===== src/rtl/multicycle_control.sv =====
// +--------------------------------------------------------------------------+
// | Module  : multicycle_control                                             |
// | Brief   : Moore control FSM for a multicycle MIPS datapath sharing one   |
// |           ALU and one unified instruction/data memory. Memory states     |
// |           stretch on mem_ready and time out into a sticky error.         |
// | Option  : define MC_PERF_COUNT_EN to add cycle_count / instr_count.      |
// | Revision: 1.0 - initial release                                          |
// +--------------------------------------------------------------------------+
`default_nettype none

module multicycle_control #(
  parameter int MEM_TIMEOUT = 15,
  parameter int STATE_W     = 4
) (
  input  logic               clk,
  input  logic               rst_n,
  input  logic               run,
  input  logic [5:0]         opcode,
  input  logic               zero,
  input  logic               mem_ready,
  output logic               PCWrite,
  output logic               PCWriteCond,
  output logic               IorD,
  output logic               MemRead,
  output logic               MemWrite,
  output logic               IRWrite,
  output logic               MemToReg,
  output logic               RegDest,
  output logic               RegWrite,
  output logic               ALUSrcA,
  output logic [1:0]         ALUSrcB,
  output logic               ALUOp1,
  output logic               ALUOp2,
  output logic [1:0]         PCSource,
  output logic               illegal_op,
  output logic               mem_error,
  output logic [STATE_W-1:0] state_dbg
`ifdef MC_PERF_COUNT_EN
  ,
  output logic [31:0]        cycle_count,
  output logic [31:0]        instr_count
`endif
);

  localparam int CNT_W = (MEM_TIMEOUT < 2) ? 1 : $clog2(MEM_TIMEOUT + 1);

  localparam logic [5:0] OP_LW   = 6'b100011;
  localparam logic [5:0] OP_SW   = 6'b101011;
  localparam logic [5:0] OP_RTYP = 6'b000000;
  localparam logic [5:0] OP_BEQ  = 6'b000100;
  localparam logic [5:0] OP_J    = 6'b000010;

  typedef enum logic [STATE_W-1:0] {
    IDLE      = STATE_W'(0),
    FETCH     = STATE_W'(1),
    DECODE    = STATE_W'(2),
    MEM_ADDR  = STATE_W'(3),
    MEM_READ  = STATE_W'(4),
    MEM_WB    = STATE_W'(5),
    MEM_WRITE = STATE_W'(6),
    EXECUTE   = STATE_W'(7),
    R_WB      = STATE_W'(8),
    BRANCH    = STATE_W'(9),
    JUMP      = STATE_W'(10),
    HALT      = STATE_W'(11)
  } state_t;

  state_t           state;
  state_t           state_next;
  logic [CNT_W-1:0] wait_cnt;
  logic             is_mem;
  logic             timeout;
  logic             set_illegal;
  logic             set_timeout;

  // The zero flag acts in the datapath through PCWriteCond, never in the FSM.
  logic unused_zero;
  assign unused_zero = zero;

  assign state_dbg = state;

  // State register, memory wait counter and sticky error flags.
  always_ff @(posedge clk or negedge rst_n) begin
    if (!rst_n) begin
      state      <= IDLE;
      wait_cnt   <= '0;
      illegal_op <= 1'b0;
      mem_error  <= 1'b0;
    end else begin
      state <= state_next;
      // Any state change starts a fresh wait window for the next memory state.
      if (state_next != state)
        wait_cnt <= '0;
      else if (is_mem && !mem_ready && (wait_cnt != '1))
        wait_cnt <= wait_cnt + 1'b1;
      if (set_illegal)
        illegal_op <= 1'b1;
      if (set_timeout)
        mem_error <= 1'b1;
    end
  end

  // Next-state and Moore control decode; FETCH write strobes are qualified by mem_ready.
  always_comb begin
    state_next  = state;
    set_illegal = 1'b0;
    set_timeout = 1'b0;
    PCWrite     = 1'b0;
    PCWriteCond = 1'b0;
    IorD        = 1'b0;
    MemRead     = 1'b0;
    MemWrite    = 1'b0;
    IRWrite     = 1'b0;
    MemToReg    = 1'b0;
    RegDest     = 1'b0;
    RegWrite    = 1'b0;
    ALUSrcA     = 1'b0;
    ALUSrcB     = 2'b00;
    ALUOp1      = 1'b0;
    ALUOp2      = 1'b0;
    PCSource    = 2'b00;
    is_mem      = (state == FETCH) || (state == MEM_READ) || (state == MEM_WRITE);
    // The last permitted wait cycle: counter will hit MEM_TIMEOUT on this edge.
    timeout     = is_mem && !mem_ready && (wait_cnt >= CNT_W'(MEM_TIMEOUT - 1));

    case (state)
      IDLE: begin
        if (run)
          state_next = FETCH;
      end
      FETCH: begin
        MemRead = 1'b1;
        ALUSrcB = 2'b01;
        if (mem_ready) begin
          IRWrite    = 1'b1;
          PCWrite    = 1'b1;
          state_next = DECODE;
        end else if (timeout) begin
          set_timeout = 1'b1;
          state_next  = HALT;
        end
      end
      DECODE: begin
        ALUSrcB = 2'b11;
        case (opcode)
          OP_LW, OP_SW: state_next = MEM_ADDR;
          OP_RTYP:      state_next = EXECUTE;
          OP_BEQ:       state_next = BRANCH;
          OP_J:         state_next = JUMP;
          default: begin
            set_illegal = 1'b1;
            state_next  = HALT;
          end
        endcase
      end
      MEM_ADDR: begin
        ALUSrcA    = 1'b1;
        ALUSrcB    = 2'b10;
        state_next = (opcode == OP_SW) ? MEM_WRITE : MEM_READ;
      end
      MEM_READ: begin
        MemRead = 1'b1;
        IorD    = 1'b1;
        if (mem_ready)
          state_next = MEM_WB;
        else if (timeout) begin
          set_timeout = 1'b1;
          state_next  = HALT;
        end
      end
      MEM_WB: begin
        RegWrite   = 1'b1;
        MemToReg   = 1'b1;
        state_next = FETCH;
      end
      MEM_WRITE: begin
        MemWrite = 1'b1;
        IorD     = 1'b1;
        if (mem_ready)
          state_next = FETCH;
        else if (timeout) begin
          set_timeout = 1'b1;
          state_next  = HALT;
        end
      end
      EXECUTE: begin
        ALUSrcA    = 1'b1;
        ALUOp1     = 1'b1;
        state_next = R_WB;
      end
      R_WB: begin
        RegWrite   = 1'b1;
        RegDest    = 1'b1;
        state_next = FETCH;
      end
      BRANCH: begin
        ALUSrcA     = 1'b1;
        ALUOp2      = 1'b1;
        PCWriteCond = 1'b1;
        PCSource    = 2'b01;
        state_next  = FETCH;
      end
      JUMP: begin
        PCWrite    = 1'b1;
        PCSource   = 2'b10;
        state_next = FETCH;
      end
      HALT: begin
        state_next = HALT;
      end
      default: begin
        state_next = IDLE;
      end
    endcase
  end

`ifdef MC_PERF_COUNT_EN
  // Active-cycle and retired-instruction counters, free-running with wrap.
  always_ff @(posedge clk or negedge rst_n) begin
    if (!rst_n) begin
      cycle_count <= '0;
      instr_count <= '0;
    end else begin
      if ((state != IDLE) && (state != HALT))
        cycle_count <= cycle_count + 32'd1;
      if ((state_next == FETCH) &&
          ((state == MEM_WB) || (state == MEM_WRITE) || (state == R_WB) ||
           (state == BRANCH) || (state == JUMP)))
        instr_count <= instr_count + 32'd1;
    end
  end
`endif

endmodule

`default_nettype wire


===== config.mk =====
export PLATFORM = ihp-sg13g2
export DESIGN_NAME = multicycle_control
export DESIGN_NICKNAME = d
export VERILOG_FILES = /design/src/rtl/multicycle_control.sv
export SDC_FILE = /design/constraint.sdc
export NUM_CORES = 1
export LEC_CHECK = 0
export ABC_CLOCK_PERIOD_IN_PS = 1210
export BUFFER_PORTS_ARGS = -buffer_cell sg13g2_buf_4
export CORE_AREA = 18 18 81 84
export CTS_CLUSTER_SIZE = 5
export DETAILED_ROUTE_END_ITERATION = 10
export DIE_AREA = 0 0 99 102
export SLEW_MARGIN = 20
export SYNTH_ARGS = -nofsm -noshare
export SYNTH_HDL_FRONTEND = slang
export SYNTH_SLANG_ARGS = --single-unit
export TNS_END_PERCENT = 20

===== constraint.sdc =====
create_clock -name clk -period 1.21 [get_ports clk]
set_input_delay 0.0605 -clock clk [delete_from_list [all_inputs] [get_ports clk]]
set_output_delay 0.0605 -clock clk [all_outputs]
set_load 0.02 [all_outputs]

---- After elaboration in Yosys (flattened, before gate mapping) ----
Cells that the tools add are included.
cells by class
  add/sub/neg operators ................... 1
  order comparisons ....................... 1
  equality and inequality tests ........... 17
  muxes and demuxes ....................... 29
  reduce and logical (&&, ||, !) cells .... 17
operators by type and width
  cell                                                             count
  4-bit one-hot mux with 9 select lines                            1
  4-bit 2-to-1 mux                                                 7
  4-bit by 3-bit == test with 1-bit output, second input constant  4
  4-bit == test, second input constant                             4
  1-bit 2-to-1 mux                                                 16
  4-bit one-hot mux with 4 select lines                            1
  6-bit == test, second input constant                             2
  4-bit by 2-bit == test with 1-bit output, second input constant  2
  2-bit OR reduction                                               4
  6-bit by 2-bit == test with 1-bit output, second input constant  1
  6-bit by 3-bit == test with 1-bit output, second input constant  1
  6-bit logical NOT                                                1
  2-bit one-hot mux with 3 select lines                            1
  3-bit OR reduction                                               2
  5-bit OR reduction                                               1
  4-bit by 1-bit adder with 4-bit output, second input constant    1
  4-bit by 1-bit == test with 1-bit output, second input constant  1
  4-bit >= comparator, second input constant                       1
  4-bit logical NOT                                                1
  4-bit != test                                                    1
  4-bit != test, second input constant                             1
  2-bit one-hot mux with 2 select lines                            1
  4-bit OR reduction                                               1
  1-bit logical AND                                                3
  5 further kinds                                                  6
word-level totals
  bits in registers ....................... 10
  output and inout port bits .............. 22

---- Depth between registers and ports, before layout ----
  depth after elaboration ................. 10
  depth in mapped cells ................... 6
  depth with buffers taken out ............ 5

---- Worst setup path before layout ----
Ideal clock, no wire load.
  kind .................................... reg2reg
  start ................................... register state[1], in the netlist state_dbg[1]
  end ..................................... register wait_cnt[2]
  data arrival time ....................... 1.010 ns
  setup slack ............................. 0.069 ns
  stages on the path, launching flop included .. 6
  path buffers ............................ 0
  period minus slack after synthesis ...... 1.141 ns
  cell sequence ........................... dfrbpq_1 > nand2b_2 > o21ai_1 > and4_1 > mux2_1 > nor3_1
between the ends
  cells in the longest elaborated chain, start to end .. 10
  elaborated cells on any way between the ends .. 27
  those cells by class .................... 12 x eq/ne; 7 x mux; 8 x reduce/logical
RTL lines
  item                                                                                                         RTL line       source
  start: declaration                                                                                           68             state_t state;
  start signal: assignment                                                                                     90             state <= state_next;
  4-bit by 1-bit == test with 1-bit output / 4-bit by 3-bit == test with 1-bit output (equally long branches)  122, 126
  1-bit logical OR (2 in a row)                                                                                122            is_mem = (state == FETCH) || (state == MEM_READ) || (state == MEM_WRITE);
  1-bit logical AND                                                                                            94, 124
  1-bit logical AND                                                                                            124            timeout = is_mem && !mem_ready && (wait_cnt >= CNT_W'(MEM_TIMEOUT - 1));
  4-bit 2-to-1 mux                                                                                             138, 166, 181
  4-bit 2-to-1 mux (on tied branches)                                                                          134, 164, 179
  4-bit one-hot mux with 9 select lines                                                                        126            case (state)
  4-bit != test                                                                                                92             if (state_next != state)
  4-bit 2-to-1 mux / 2-bit nonzero test (equally long branches)                                                -
  end signal: assignment                                                                                       95             wait_cnt <= wait_cnt + 1'b1;
  end: declaration                                                                                             70             logic [CNT_W-1:0] wait_cnt;
Parallel ways exist; a longest one is shown, timed or not.
A chain may end at the register's enable or synchronous reset.

---- Final worst setup path ----
  start ................................... register state[0], in the netlist state_dbg[0]
  end ..................................... register wait_cnt[2]
Same word-level chain as after synthesis.

==> metrics.txt <==
Pwr Density 916 mW/mm²; pre-CTS setup slack 0.0971 ns; die area 0.0101 mm²; power share of the clock group 6.0%; clock buffer depth 2; worst flop-to-flop path startpoint state_dbg[0]; initial core utilization 37.1%; FILL cells 245; vias in the first global route 1030; die height 102 µm; Setup Crit Path Kind flip-flop to flip-flop; max-slew violations 0; worst-path fanout max 7; routed len/inst 22.8 µm; CP endpoint kind flip-flop; 1st-pass router iterations 4; pin count of the biggest net entering global routing 9; Post-route DRC 0; clk_skew 0.00110 ns; Synth-to-Final Area Change 39.6%; worst slew pin tran 0.244 ns; initial antenna violation count 0; Synth Cell Area 0.00149 mm²; placed insts 156; Die X 99 µm; synth warn 1; Post-DRT Antenna Nets 0; first-pass GRT wire length 6220 µm; via count 959; Total Routing Usage GR 5.44%; Routed Metal2 length 2110 µm; Flop pwr share 33.5%; clock sinks 10; Ant. Diodes 0; final setup TNS 0 ns; multi-input logic area 911 µm²; Leak 0.132 µW; Tmin final 1.11 ns; area share of the largest cell type after synthesis 32.9%; Final Hold Vio Count 0; GP Congestion 0.560; Core Footprint 0.00401 mm²; dpl hpwl 3150 µm; CP arrival 1.14 ns; Yosys top cell by area dfrbpq_1; CTS tree done; syn_nets 126; fraction of layout cells with a size suffix above 1 27.0%; placed cell area 0.00201 mm²; Yosys reg bits 10; nets@finish 176; WP data required 1.24 ns; clock transition at the registers of the reported paths 0.06 ns; Max Cap Viol 0; well tap count 0; Seq/Total Area, Yosys 32.9%; post-route core utilization 51.8%; 1st-iter DRT viols 88; Worst-Skew Late Latency 0.16 ns; Final period util 91.7%; fin worst setup slack 0.101 ns; critical path launch point state_dbg[0]; max-fanout violation count 0; GR Overflow Total 0; post-route cell area 0.00208 mm²; IR Drop Worst-Case VDD 7730 µV; Synth cell types 27; status finished clean; Metal4 Wirelength 37 µm; WL final 3720 µm; top post-synthesis cells by area dfrbpq_1, nor2_1, nor3_1; Syn Area/Cell 12.9 µm²; vias per cell 5.88; switching portion of total power 39.2%; Pint 1160 µW; Syn Inst Count 115; # rows 17; final setup violation count 0; WL Metal3 1570 µm; total CTS buffers 3; H-tree level count 1; Root Driver buf_2; Gate power share 60.5%; Setup crit start kind flip-flop; Register Area 492 µm²; NetSw 746 µW; post-cts hold buffer count 0; FMAX 901 MHz; worst min-delay path class input pin to async pin; # IOs 33; # port buffers 31; Layout Cells excl Fill 163; worst rel slew slack 90.2%
-- registers in the layout, indices dropped and copies added, names as in the netlist --
signal	cells
state_dbg	4
mem_error	1
wait_cnt	4
illegal_op	1
-- layer usage --
metal	share of wire (%)	GRT usage [%]	up-vias
Metal4	1.0	0.0470	0
Metal2	57	14.1	451
Metal5	0	0	-
Metal3	42	8.25	7
Metal1	-	-	501
-- power groups by stage --
stage / clock, µW / combinational, µW / sequential (µW)
3_5_place_dp: 0 / 1110 / 641
3_3_place_gp: 0 / 1090 / 640
4_1_cts: 119 / 1110 / 633
2_1_floorplan: 0 / 596 / 654
5_1_grt: 134 / 1270 / 648
6_report: 115 / 1150 / 637
-- cell families (layout without fill, tap and decap cells) --
kind of cell	after synthesis	in the layout	synth area share, %
xor+xnor	1	1	0.976
flops	10	10	32.9
compound gates	20	20	12.9
mux	2	2	2.44
simple gates	70	70	44.1
buf+inv	12	60	6.59
-- final timing paths --
kind,cells past startpoint,end,slack [ns]
max,6,wait_cnt[2],0.10
min,1,illegal_op,0.08
max reg2reg,6,wait_cnt[2],0.10
min reg2reg,1,illegal_op,0.29
max in group asynchronous,2,wait_cnt[2],0.86
min in group clk,3,illegal_op,0.14
-- cell type report --
type	count	share of cell area, %
clock buffer	3	1.31
inverter	6	1.57
multi-input combinational	93	43.8
sequential	10	23.7
timing repair buffer	51	29.6
-- Yosys cell counts --
cell type / n
a21o_1: 3
a21oi_1: 8
and2_1: 2
and3_1: 1
and4_1: 2
buf_1: 2
buf_2: 3
buf_8: 1
dfrbpq_1: 10
inv_1: 6
mux2_1: 2
nand2_1: 7
nand2b_1: 5
nand2b_2: 1
nand3_1: 8
nand3b_1: 4
nand4_1: 3
nor2_1: 15
nor2_2: 2
nor2b_1: 2
nor3_1: 11
nor4_1: 1
nor4_2: 1
o21ai_1: 9
or2_1: 4
or3_1: 1
xnor2_1: 1
-- placed cells by master, fill, tap and decap left out, drive strengths merged --
cell,instances
buf,54
nor2,17
nor3,11
dfrbpq,10
o21ai,9
nand3,8
a21oi,8
nand2,7
inv,6
nand2b,6
or2,4
nand3b,4
a21o,3
nand4,3
and2,2
nor2b,2
and4,2
mux2,2
nor4,2
or3,1
xnor2,1
and3,1
-- repair_timing --
item / in CTS / in global routing
setup buffers: 0 / 4
setup endpoints to repair: 0 / 8
resized for setup: 0 / 4
-- worst max-delay path, stage by stage, from the launching register on --
cell,delay (ns)
dfrbpq_1,0.27
nand2b_1,0.15
o21ai_1,0.10
nand3b_1,0.09
nand3_1,0.16
buf_1,0.12
nor3_1,0.10
-- through the flow --
step / power, µW / hold WS [ns]
floorplan: 1250 / 0.158
global placement: 1730 / 0.248
detailed placement: 1750 / 0.250
CTS: 1860 / 0.0807
global route: 2050 / 0.0688
finish: 1900 / 0.0849
Power figures use the tool's default switching activity.
